--- src/rtl/gb_apu_pkg.sv ---
// Shared types and step-decode tables for the APU frame sequencer.
package gb_apu_pkg;

  localparam int unsigned NUM_STEPS     = 8;
  localparam int unsigned FRAME_DIV_TAP = 12;

  typedef logic [2:0] frame_step_t;

  // Bit n set means step n produces that strobe.
  localparam logic [NUM_STEPS-1:0] STEP_LENGTH_MASK = 8'b0101_0101;
  localparam logic [NUM_STEPS-1:0] STEP_SWEEP_MASK  = 8'b0100_0100;
  localparam logic [NUM_STEPS-1:0] STEP_ENV_MASK    = 8'b1000_0000;

  typedef struct packed {
    logic length;
    logic sweep;
    logic envelope;
  } frame_strobes_t;

  function automatic frame_strobes_t decode_step(input frame_step_t step);
    frame_strobes_t s;
    s.length   = STEP_LENGTH_MASK[step];
    s.sweep    = STEP_SWEEP_MASK[step];
    s.envelope = STEP_ENV_MASK[step];
    return s;
  endfunction

endpackage

--- src/rtl/gb_apu_div_counter.sv ---
// Free-running system-clock divider with tap register; flags the tap's falling edge.
module gb_apu_div_counter
  import gb_apu_pkg::*;
#(
  parameter int unsigned DIV_TAP_BIT = FRAME_DIV_TAP
) (
  input  logic clk,
  input  logic reset,
  input  logic div_reset,
  output logic evt
);

  localparam int unsigned CNT_W = DIV_TAP_BIT + 1;

  logic [CNT_W-1:0] div_cnt;
  logic             tap;
  logic             tap_q;

  assign tap = div_cnt[DIV_TAP_BIT];
  // A DIV write while the tap is high drops it to 0 and yields an early event.
  assign evt = tap_q & ~tap;

  always_ff @(posedge clk) begin
    if (reset) begin
      div_cnt <= '0;
      tap_q   <= 1'b0;
    end else begin
      if (div_reset) div_cnt <= '0;
      else           div_cnt <= div_cnt + CNT_W'(1);
      tap_q <= tap;
    end
  end

endmodule

--- src/rtl/gb_apu_frame_sequencer.sv ---
// 512 Hz frame sequencer producing length/sweep/envelope strobes for the APU channels.
// Define GB_APU_EXT_DIV_EN to take the divider tap from an external div_bit input.
module gb_apu_frame_sequencer
  import gb_apu_pkg::*;
#(
  parameter int unsigned DIV_TAP_BIT = FRAME_DIV_TAP
) (
  input  logic       clk,
  input  logic       reset,
  input  logic       apu_enable,
  input  logic       div_reset,
`ifdef GB_APU_EXT_DIV_EN
  input  logic       div_bit,
`endif
  output logic       clk_length,
  output logic       clk_sweep,
  output logic       clk_envelope,
  output logic [2:0] frame_step,
  output logic       next_step_no_length
);

  logic           frame_evt;
  frame_step_t    step_q, step_d;
  frame_strobes_t strb_q, strb_d;

`ifdef GB_APU_EXT_DIV_EN
  logic div_q1;
  logic div_q2;
  logic unused_div_reset;

  // The timer block owns DIV, so its reset pulse has no effect here.
  assign unused_div_reset = div_reset;
  assign frame_evt        = div_q2 & ~div_q1;

  always_ff @(posedge clk) begin
    if (reset) begin
      div_q1 <= 1'b0;
      div_q2 <= 1'b0;
    end else begin
      div_q1 <= div_bit;
      div_q2 <= div_q1;
    end
  end
`else
  gb_apu_div_counter #(
    .DIV_TAP_BIT (DIV_TAP_BIT)
  ) u_div_counter (
    .clk       (clk),
    .reset     (reset),
    .div_reset (div_reset),
    .evt       (frame_evt)
  );
`endif

  // Power-off wins over an event landing in the same cycle.
  always_comb begin
    step_d = step_q;
    strb_d = '0;
    if (!apu_enable) begin
      step_d = '0;
    end else if (frame_evt) begin
      strb_d = decode_step(step_q);
      step_d = step_q + 3'(1);
    end
  end

  always_ff @(posedge clk) begin
    if (reset) begin
      step_q <= '0;
      strb_q <= '0;
    end else begin
      step_q <= step_d;
      strb_q <= strb_d;
    end
  end

  assign clk_length          = strb_q.length;
  assign clk_sweep           = strb_q.sweep;
  assign clk_envelope        = strb_q.envelope;
  assign frame_step          = step_q;
  assign next_step_no_length = step_q[0];

endmodule

--- config.mk ---
export PLATFORM = asap7
export DESIGN_NAME = gb_apu_frame_sequencer
export DESIGN_NICKNAME = d
export VERILOG_FILES = /design/src/rtl/gb_apu_pkg.sv /design/src/rtl/gb_apu_div_counter.sv /design/src/rtl/gb_apu_frame_sequencer.sv
export SDC_FILE = /design/constraint.sdc
export NUM_CORES = 1
export LEC_CHECK = 0
export BUFFER_PORTS_ARGS = -buffer_cell BUFx4_ASAP7_75t_R
export CORE_UTILIZATION = 45
export CORNER = WC
export DETAILED_ROUTE_END_ITERATION = 7
export PLACE_DENSITY = 0.7
export SLEW_MARGIN = 20
export SYNTH_ARGS = -nofsm -noshare
export SYNTH_HDL_FRONTEND = slang
export SYNTH_SLANG_ARGS = --single-unit
export TNS_END_PERCENT = 30
--- constraint.sdc ---
# times in ps, capacitances in fF
create_clock -name clk -period 980 [get_ports clk]
set_input_delay 147 -clock clk [delete_from_list [all_inputs] [get_ports clk]]
set_output_delay 147 -clock clk [all_outputs]
set_load 2 [all_outputs]
==> results of run 1 <==
## per-stage QoR
| step | instances | hold slack [ps] | area [um2] | utilization (%) | total power, mW |
|---|---|---|---|---|---|
| 3_5_place_dp | 126 | 94.06 | 13.34 | 54.66 | 0.02101 |
| 5_1_grt | 130 | 86.85 | 13.63 | 55.85 | 0.02985 |
| 3_3_place_gp | 126 | 91.37 | 13.34 | 54.66 | 0.02100 |
| 2_1_floorplan | 83 | 87.22 | 11.56 | - | 0.02064 |
| 4_1_cts | 130 | 90.71 | 13.63 | 55.85 | 0.02914 |
| 6_report | 130 | 91.48 | 13.63 | 55.85 | 0.02885 |
## cell usage in the layout, fill, tap and decap left out
cell type  instances
BUFx2              3
AO21x1             1
OR5x2              1
BUFx4             10
NAND2x1            7
AND2x2             5
AND3x2             2
AND3x1             9
XOR2x2             2
OR3x1              5
OR4x1              4
DFFHQNx1          20
AND4x1             1
OAI21x1            4
OR2x4              1
OR5x1              1
XNOR2x2            1
AOI21x1            1
OR4x2              2
INVx1             10
INVx3              1
NOR2x1             3
## worst min-delay path: stages (launching register included)
cell	delay, ps
DFFHQNx1	86
OR4x1	26
INVx1	10
## cells by family (layout without fill, tap and decap cells)
group | Yosys count | after routing
and+or+nand+nor | 41 | 41
DFF | 20 | 20
buffers and inverters | 13 | 24
AOI/OAI and AO/OA | 6 | 6
xor gates and xnor gates | 3 | 3
## area by class of cell
cell class                      instances  area, um2  share of cell area (%)
Clock buffer                            3     0.2187                   1.604
Clock inverter                          1    0.07290                  0.5348
Inverter                               10     0.4374                   3.209
Multi-Input combinational cell         50      5.001                   36.68
Sequential cell                        20      5.832                   42.78
Tap cell                               36      1.050                   7.701
Timing Repair Buffer                   10      1.021                   7.487
## layer usage
layer / wire length, um / up-vias / GRT usage (%)
M3: 70 / 24 / 7.526
M4: 11 / 8 / 3.339
M7: 0 / - / 0
M6: 0 / 0 / 0
M5: 2 / 0 / 1.109
M2: 61 / 339 / 8.012
M1: - / 299 / -
## power breakdown
group	internal (mW)	switching [mW]	total [mW]
Combinational	0.000465	0.000448	0.00103
Clock	0.00283	0.00585	0.00868
Sequential	0.0190	0.000124	0.0191
## state kept, by name, summed over array words and instances, names as in the netlist
signal                 count
u_div_counter.tap_q        1
frame_step                 3
clk_sweep                  1
u_div_counter.div_cnt     13
clk_envelope               1
clk_length                 1
## worst max path at each step
stage                        startpoint                         to  slack [ps]  cells after the start
6_report       u_div_counter.div_cnt[0]  u_div_counter.div_cnt[12]         577                      4
5_1_grt        u_div_counter.div_cnt[0]  u_div_counter.div_cnt[12]         564                      4
4_1_cts        u_div_counter.div_cnt[0]   u_div_counter.div_cnt[9]         577                      4
3_5_place_dp   u_div_counter.div_cnt[0]   u_div_counter.div_cnt[9]         588                      4
3_3_place_gp   u_div_counter.div_cnt[0]   u_div_counter.div_cnt[9]         593                      4
2_1_floorplan  u_div_counter.div_cnt[0]   u_div_counter.div_cnt[9]         601                      5
==> results list, run 1 <==
* Number of clock sinks: 20
- Of the cells placed in the final design, the portion with a size suffix greater than 1 is 29.79%.
- The slowest stage of the critical path belongs to the cell DFFHQNx1.
- Setup skew after layout: roughly 8.3 ps
- Counting the fill cells in the layout gives around 130.
- Total overflow reported by the global router: 0
- Top-Level Pins: 11
- Die ar.: about 50 um2
- The worst setup path is launched from a flop.
- For this run, the slowest stage of the critical path takes between 100 and 150 ps.
* Most common library cells after synthesis: 20 x DFFHQNx1, 10 x INVx1, 9 x AND3x1
- Cell with the most instances after synthesis: DFFHQNx1
* Floorplan row count: 18
* MaxCap Viol Count: 0
* Result of the run: completed
- After detailed routing, the number of vias per cell comes to about 5.2.
- For this run, the leading register cell type out of synthesis is DFFHQNx1.
- Post-synth design cell area: between 10 and 15 um2
- Count of antenna diodes in the layout: 0
- Total Routed Length: 146 um
* Clock Root Buffer: BUFx2
* Sequential-to-total area share from yosys stat: ~50%
- Core Region: 24.41 um2
- Max Fclk: approximately 2500 MHz
- Number of instances in the synthesized netlist: a little over 80
- In this run the worst hold path is classified as flop to flop.
- IR analysis of the VDD net gives a maximum drop of about 1.2 mV.
* Launch instance of the worst min-delay path: frame_step[2]
- Critical path's top delay family: simple AND/OR/NAND/NOR gates
- After clock tree synthesis, the flow added hold-fix buffers numbering 0.
- Number of buffers on the longest clock path: 2
* Top cell type by total area after synthesis: DFFHQNx1
- H-tree levels: 1
- For this run, the number of Yosys warnings is 1.
- First-pass GRT wire length: 257 um
- After Yosys synthesis, XOR and XNOR cells account for 4.161% of the synthesized area.
- Number of detailed-route iterations in the first pass: 2
- Number of buffers added by the clock tree synthesis step: 3
* Overall track demand over capacity in global routing: between 4 and 5%
- Data on the critical path is required at its endpoint by ~1000 ps.
- TritonCTS built the clock tree.
- Averaged over all synthesized cells, the footprint is about 0.14 um2.
* Number of port buffers: 10
* Worst slew margin: a little under three fifths
- Setup Buffers After CTS: 0
* Number of nets produced by synthesis: 87
- FF+latch count, synth: 20
- The floorplan step set the die width to 7.068 um.
- OpenSTA, run right after detailed placement, puts the worst setup slack at 588.5 ps.
- The number of global-route vias before repair came to roughly 670.
* Routed WL per cell: 1.123 um
- Post-synthesis cell type count: 21
- The routed layout has 670 vias.
- Top fanout value on the critical path: 8
- The die is a little over 7 um tall.
- Measured in cells, the most critical reg-to-reg path has a length of 4.
* Max-slew violation count: 0
- Critical path buffers and inverters: 0
- Final Net Count: a little under 100
- Final setup violation count: 0
- Detailed-route DRC error count: 0
- Min Clock Period, post-route: roughly 400 ps
- The worst setup path is captured at a flop.
- The worst setup path is of the flop to flop kind.
* Number of failing hold endpoints at the final stage: 0
- Synthesis-to-layout area growth: 17.91%
- RSZ-0062 raised after global routing: no
* Simple-Gate Fraction of Synth Area: 33.29%
- Once the clock tree was built, the resizer swapped 0 gates to a different size.
- Clock slew seen by the registers of the worst setup and hold paths: around 56 ps
- By area, the combinational part of the netlist is dominated by simple AND/OR/NAND/NOR gates.
* Post-detail-place hpwl: 111.9 um
- Traced cell by cell, the critical path runs through OR5x1, OR4x1, OAI21x1, AND3x2.
- Area share of fa/ha/maj cells after synthesis: 0%
- The analysis attributes to cell leakage a power of ~170 nW.
- In this run, the number of DRC markers left after iteration 0 of detailed routing was slightly above 40.
* Fraction of post-synthesis cell area in the top cell type by area: between 50% and 60%
* Proportion of synthesized flip-flops having asynchronous set or reset: 0%
- Entering global routing, the biggest net connects 14 pins.
* Cells taking the most area after synthesis: DFFHQNx1 50%, AND3x1 6.8%, NAND2x1 5.3%, OAI21x1 4.0%, AND2x2 3.8%
* Worst Hold Depth: 2
- Hold endpoint: clk_envelope
* Slack of the critical path: about 580 ps
- End of the worst register-to-register path: u_div_counter.div_cnt[12]
- In this run the critical register-to-register path is launched from u_div_counter.div_cnt[0].
- Slew at the pin closest to its max-slew limit: 139.7 ps
- Power spread over the standard cell area amounts to around 2100 nW/um2.
- Dividing the final minimum period by the clock period gives around 41%.
* Initial standard-cell utilization of the core: 47.37%
- Once detail routing completed, the nets flagged for antenna violations numbered 0.
- The later pin in the worst-skew pair is clocked with a latency of between 70 and 80 ps.
- Crit path arrival time: 450 ps
* Setup slack, reg-to-reg: roughly 580 ps
- Adding up every negative setup slack in the final design gives 0 ps.
- Routability-driven placement finished with a final weighted congestion of around 0.48.
* Compound-Gate Fraction of Synth Area: roughly 5.8%
Note: power is estimated with default switching activity, not from simulation.
==> inputs of run 2 (changes only) <==
Settings changed: ABC_AREA from default to 1, PLACE_DENSITY 0.7 to 0.72.
Clock period 980 ps to 335 ps, I/O delays scaled along.
==> results list, run 2 <==
- The congestion estimate from routability-driven global placement came to about 0.47.
* Post-detail-place hpwl: between 100 and 150 um
- In the synthesized netlist, the number of instances is 106.
- After clock tree synthesis, the clock-pin slew on the worst setup and hold paths is roughly 55 ps.
* Maximum number of pins on one net before global-route repair: 12
- For the worst setup path, the data arrival time is roughly 370 ps.
* Setup skew after layout: about 6.8 ps
- Overall track demand over capacity in global routing: about 4.4%
* Number of clock sinks: 20
* Critical path buffers and inverters: 0
- RSZ-0062 raised after global routing: no
* Cell area power density: around 5500 nW/um2
- At the worst endpoint, the required time is around 380 ps.
- Fraction of post-synthesis cell area in the top cell type by area: roughly 43%
* Type of origin of the critical path: flop
- Counting flops and latches in the post-synthesis netlist gives 20.
- After detailed routing, the average wire length per cell comes to between 1 and 1.5 um.
- Overall die width: between 7 and 8 um
- Leak pwr: 201.0 nW
* Clock tree from TritonCTS: done
* Vias: approximately 800
* Number of buffers added by the clock tree synthesis step: 3
- Most common library cells after synthesis: 20 x DFFHQNx1, 19 x INVx1, 11 x NOR2x1
- The total overflow left after global routing is 0.
- At the later pin of the worst-skew pair, clock insertion delay measures 69 ps.
* Max-slew violation count: 0
- Along the worst path, the maximum fanout reaches 8.
- First-pass GRT wire length: between 300 and 400 um
* Largest register FFs: 13
- In this run the number of H-tree levels came out at 1.
- Maximum vdd ir drop: around 2.5 mV
* Cell with the most instances after synthesis: DFFHQNx1
* Slew at the pin closest to its max-slew limit: 97.97 ps
- Worst path max stage delay: approximately 110 ps
- Clock tree synthesis selected as its root buffer the cell BUFx2.
- Dividing the synthesized area by the synthesized cell count gives roughly 0.13 um2.
* Fraction of final layout cells sized beyond drive strength 1: ~33%
* Drt via density: around 4.9
- For this run, design rule violations remaining after detail routing come to 0.
- TNS Setup: 0 ps
- The critical path in this run is classified as flop to flop.
- In this design, the critical path's most frequently occurring cell is NOR2x2.
* Slowest cell on the critical path: DFFHQNx1
- STA classifies the critical path endpoint as a flop.
* Max Fclk: between 3000 and 4000 MHz
- The min-delay analysis places its worst path in the category primary input to flop.
- The number of antenna diodes in the final layout is 0.
* Most frequent cells in the layout: 20 x DFFHQNx1, 19 x INVx1, 11 x NOR2x1
- MaxCap Viol Count: 0
- Final period utilization: a little over nine tenths
- Final-layout fill cell count: 166
- Cell breakdown of the critical path: NOR2x2, NAND2x2, NOR2x2, XOR2x1, NOR2x2
- Number of global-route vias before repair: 819
- In this run the tightest slew margin relative to its limit is between 60% and 70%.
- Total power for the finished layout comes to around 0.089 mW.
- At the end of the flow the core is filled with cells to slightly below 60%.
- Number of failing hold endpoints at the final stage: 0
- More flip-flops sit in one register than any other, and that register is u_div_counter.div_cnt.
- The clock passes through at most 2 buffers.
- Of all flip-flops after synthesis, the portion carrying an async set or reset was 0%.
- Post-synthesis cell type count: 17
* Die Ht: between 7 and 8 um
* Synthesis-to-layout area growth: 20.41%
* Result of the run: completed
* Floorplan row count: 19
- Number of port buffers: 10
* Number of warnings issued by yosys: 1
* Min Clock Period, post-route: roughly 320 ps
- Total Routed Length: about 170 um
- The worst register-to-register path has a setup slack of around 14 ps.
- Sequential-to-total area share from yosys stat: around 43%
- Number of detailed-route iterations in the first pass: 2
* Synth Flop Type: DFFHQNx1
- Detail Route Antenna Nets: 0
- Final Net Count: ~130
- Core Region: roughly 28 um2
- Commonest non-fill, non-tap cell in the layout: DFFHQNx1
* Top-Level Pins: 11
- The die covers around 56 um2.
* Post-synth design cell area: between 10 and 15 um2
- Drt initial violations: 9
- The cell family contributing the most delay on the critical path is simple AND/OR/NAND/NOR gates.
- Number of nets produced by synthesis: 110
* Cells taking the most area after synthesis: DFFHQNx1 43%, NOR2x2 8.6%, NOR2x1 7.1%, AOI21x1 6.9%, NAND2x1 6.5%
- Initial standard-cell utilization of the core: between 40% and 50%
* Top cell type by total area after synthesis: DFFHQNx1
- Final setup violation count: 0
==> run 2: cells by family (layout without fill, tap and decap cells) <==
family          after synthesis  after routing  synth area share (%)
flops                        20             20                 43.20
simple gates                 47             47                 34.99
xor+xnor                      1              1                 1.296
compound gates               17             17                 13.39
buf+inv                      21             39                 7.127
==> run 2: through the flow <==
stage                     std cells  hold WS (ps)  worst slack, ps  instance area, um2
after CTS                       161         18.55            6.332               16.18
after global placement          156         80.09            23.58               15.78
final                           162         19.51            14.22               16.26
after detailed placement        156         80.60            16.59               15.78
after global routing            162         17.67            1.660               16.26
after floorplan                 106         43.01            31.42               13.50
==> run 2: final cells by class <==
class	count	area (um2)	share of cell area (%)
clock buffers	4	0.3353	2.063
inverters	20	0.8894	5.471
multi-input cells	65	6.707	41.26
flip-flops and latches	20	5.832	35.87
well taps	38	1.108	6.816
repair buffers	15	1.385	8.520
==> run 2: what timing repair did <==
action	CTS	global route
endpoints found under the hold margin	1	0
endpoints found under the setup margin	0	4
resized for setup	0	0
hold buffers	1	0
setup buffers	0	1
==> run 2: path summary, 6_finish.rpt <==
kind,start,to,depth (start not counted)
worst min-delay path,reset,u_div_counter.tap_q,3
worst min register to register,u_div_counter.div_cnt[7],u_div_counter.div_cnt[7],1
worst max-delay path,u_div_counter.div_cnt[0],u_div_counter.div_cnt[8],5
worst max register to register,u_div_counter.div_cnt[0],u_div_counter.div_cnt[8],5
==> run 2: worst min-delay path, cell delays in order <==
cell and delay [ps]:
BUFx2 19, BUFx4 34, NOR2x1 14
==> run 2: routing by layer <==
| layer | up-vias | global-route usage [%] | share of wire (%) | routed length [um] |
|---|---|---|---|---|
| M1 | 357 | - | - | - |
| M3 | 23 | 8.622 | 49 | 85 |
| M7 | - | 0 | 0 | 0 |
| M4 | 7 | 1.304 | 4.7 | 8 |
| M2 | 409 | 9.688 | 42 | 72 |
| M5 | 2 | 2.069 | 3.5 | 6 |
| M6 | 0 | 0 | 0 | 0 |
==> run 2: power by group <==
group	internal [mW]	switching [mW]
logic	0.00199	0.00233
clock network	0.0114	0.0170
registers	0.0554	0.000318
total	0.0689	0.0196
==> inputs of run 3 (changes only) <==
Settings changed: PLACE_DENSITY 0.72 to 0.78.
==> results list, run 3 (synthesis results as in run 2) <==
* Latest clock arrival within the worst-skew pair: ~70 ps
- Using the TritonRoute via totals, the vias-per-cell ratio works out to just under 5.
- Routed WL per cell: about 1.0 um
- Maximum vdd ir drop: around 2.6 mV
- For this design the total switching power over the nets is between 0.015 and 0.02 mW.
- Detail Route Antenna Nets: 0
- Pin placement for this block handled 11 I/O pins.
- Tightest Hold Check Type: primary input to flop
- Hold endpoint: u_div_counter.tap_q
* Cell area power density: between 5000 and 6000 nW/um2
* Number of failing hold endpoints at the final stage: 0
- Core Region: ~28 um2
- H-tree levels: 1
- Clock tree from TritonCTS: done
* Count of antenna diodes in the layout: 0
- Commonest non-fill, non-tap cell in the layout: DFFHQNx1
* Crit path arrival time: 366 ps
* Die Ht: 7.477 um
- The startpoint identified for the worst hold timing path is reset.
- The first global-routing pass estimated slightly above 300 um of wire.
- In this run the tightest slew margin relative to its limit is 68.55%.
* Maximum number of pins on one net before global-route repair: 12
- Global routing consumed, over all layers together, 4.073% of the routing resources.
- The share of total power dissipated in sequential elements is a little over three fifths.
- Total Routed Length: between 150 and 200 um
- The worst register-to-register path has a setup slack of 17 ps.
* M2 Wirelength: about 70 um
* Largest register FFs: 13
- Floorplan row count: 19
* Setup skew after layout: between 5 and 6 ps
- Vias: 796
- Worst reg2reg startpoint: u_div_counter.div_cnt[2]
- Max Fclk: 3147 MHz
* Class of the most critical setup path: flop to flop
- After routing the design area is around 16 um2.
- Final period utilization: between 90% and 100%
- Combinational share of power: between 5 and 6%
* Final setup violation count: 0
- Worst Setup SP: u_div_counter.div_cnt[2]
* Final hold slack: between 20 and 25 ps
- The floorplan step defined a die boundary enclosing around 56 um2.
- Post-detail-place hpwl: 129.6 um
* Worst r2r path cells: 5
- Number of buffers added by the clock tree synthesis step: 3
* Clock slew seen by the registers of the worst setup and hold paths: ~53 ps
* Post-place setup slack: roughly 18 ps
- Routed length on M3: approximately 80 um
- The detailed router finished its first iteration with 7 violations.
* End of the worst register-to-register path: u_div_counter.div_cnt[8]
- At the pin with the least slew margin, the transition time is approximately 100 ps.
- MaxCap Viol Count: 0
- Buffers placed on the I/O ports in this run total 10.
- The first TritonRoute pass finished after 3 iterations.
- The number of global-route vias before repair is between 700 and 800.
- Net switching is ~22% of the power.
* CP required: around 380 ps
* Overall die width: around 7.5 um
- Crit end category: flop
- Setup repair after global routing left no endpoint under its margin.
* TNS Setup: 0 ps
- The number of slew-limit violations in the final report was 0.
* Detailed-route DRC error count: 0
- Number of clock sinks: 20
- Total chip power: approximately 0.089 mW
- The worst setup path is launched from a flop.
- Counting flops per register, the top entry is u_div_counter.div_cnt.
- Fraction of final layout cells sized beyond drive strength 1: between 30% and 40%
- Synthesis-to-layout area growth: 19.87%
* Number of buffers on the longest clock path: 2
* Worst Hold Depth: 3
* Clock Root Buffer: BUFx2
- Wire length on M4: around 8 um
* Top fanout value on the critical path: 8
- Leak pwr: 199.5 nW
* Global placer's final weighted congestion: roughly 0.48
- The clock period could shrink to approximately 320 ps.
* Utilization after layout: approximately three fifths
- Cell area after placement: 15.70 um2
- Part of the total power dissipated in the clock network: between 30% and 40%
- In the post-route analysis, the smallest setup slack over all paths is 17.20 ps.
* Most frequent cells in the layout: 20 x DFFHQNx1, 19 x INVx1, 11 x NOR2x1
* Initial standard-cell utilization of the core: between 40 and 50%
- Internal power component: ~0.069 mW
* Result of the run: completed
* DP Cell Count: between 150 and 200
- Count of non-filler cells in the finished layout: 161
- The total overflow left after global routing is 0.
- Final Net Count: roughly 130
==> run 3: worst max-delay path, cell delays in order (launching register included) <==
cell and delay (ps):
DFFHQNx1 109, NOR2x2 34, NAND2x2 37, NOR2x2 46
XOR2x1 51, NOR2x2 17
==> run 3: area by class of cell <==
cell class / instances / area (um2)
clock buffer: 4 / 0.3353
fill: 146 / 11.52
inverter: 20 / 0.8894
multi-input combinational: 65 / 6.707
sequential: 20 / 5.832
tap: 38 / 1.108
timing repair buffer: 14 / 1.312
==> run 3: metal layers <==
| metal | up-vias | GRT usage [%] | part of all wire (%) |
|---|---|---|---|
| M1 | 353 | - | - |
| M2 | 413 | 9.150 | 42 |
| M3 | 22 | 7.304 | 48 |
| M4 | 8 | 1.304 | 4.8 |
| M5 | 0 | 2.291 | 4.8 |
| M6 | 0 | 0 | 0 |
| M7 | - | 0 | 0 |
==> run 3: repair_timing <==
item                                    4_1_cts  5_1_grt
hold endpoints to repair                      1        0
endpoints found under the setup margin        0        2
setup buffers                                 0        1
resized for setup                             0        0
hold buffers                                  1        0
==> run 3: how the worst max path moves through the flow <==
stage | to | slack [ps] | cells after the start
after global placement | u_div_counter.div_cnt[8] | 24 | 5
after CTS | u_div_counter.div_cnt[8] | 11 | 5
after global routing | u_div_counter.div_cnt[8] | 5 | 5
after detailed placement | u_div_counter.div_cnt[8] | 18 | 5
final | u_div_counter.div_cnt[8] | 17 | 5
after floorplan | u_div_counter.div_cnt[8] | 31 | 5
==> run 3: power groups by stage <==
| stage | Sequential [mW] | Combinational [mW] | Clock (mW) |
|---|---|---|---|
| 2_1_floorplan | 0.0583 | 0.00287 | 0 |
| 3_3_place_gp | 0.0583 | 0.00411 | 0 |
| 3_5_place_dp | 0.0583 | 0.00416 | 0 |
| 4_1_cts | 0.0558 | 0.00431 | 0.0289 |
| 5_1_grt | 0.0558 | 0.00477 | 0.0303 |
| 6_report | 0.0558 | 0.00453 | 0.0283 |
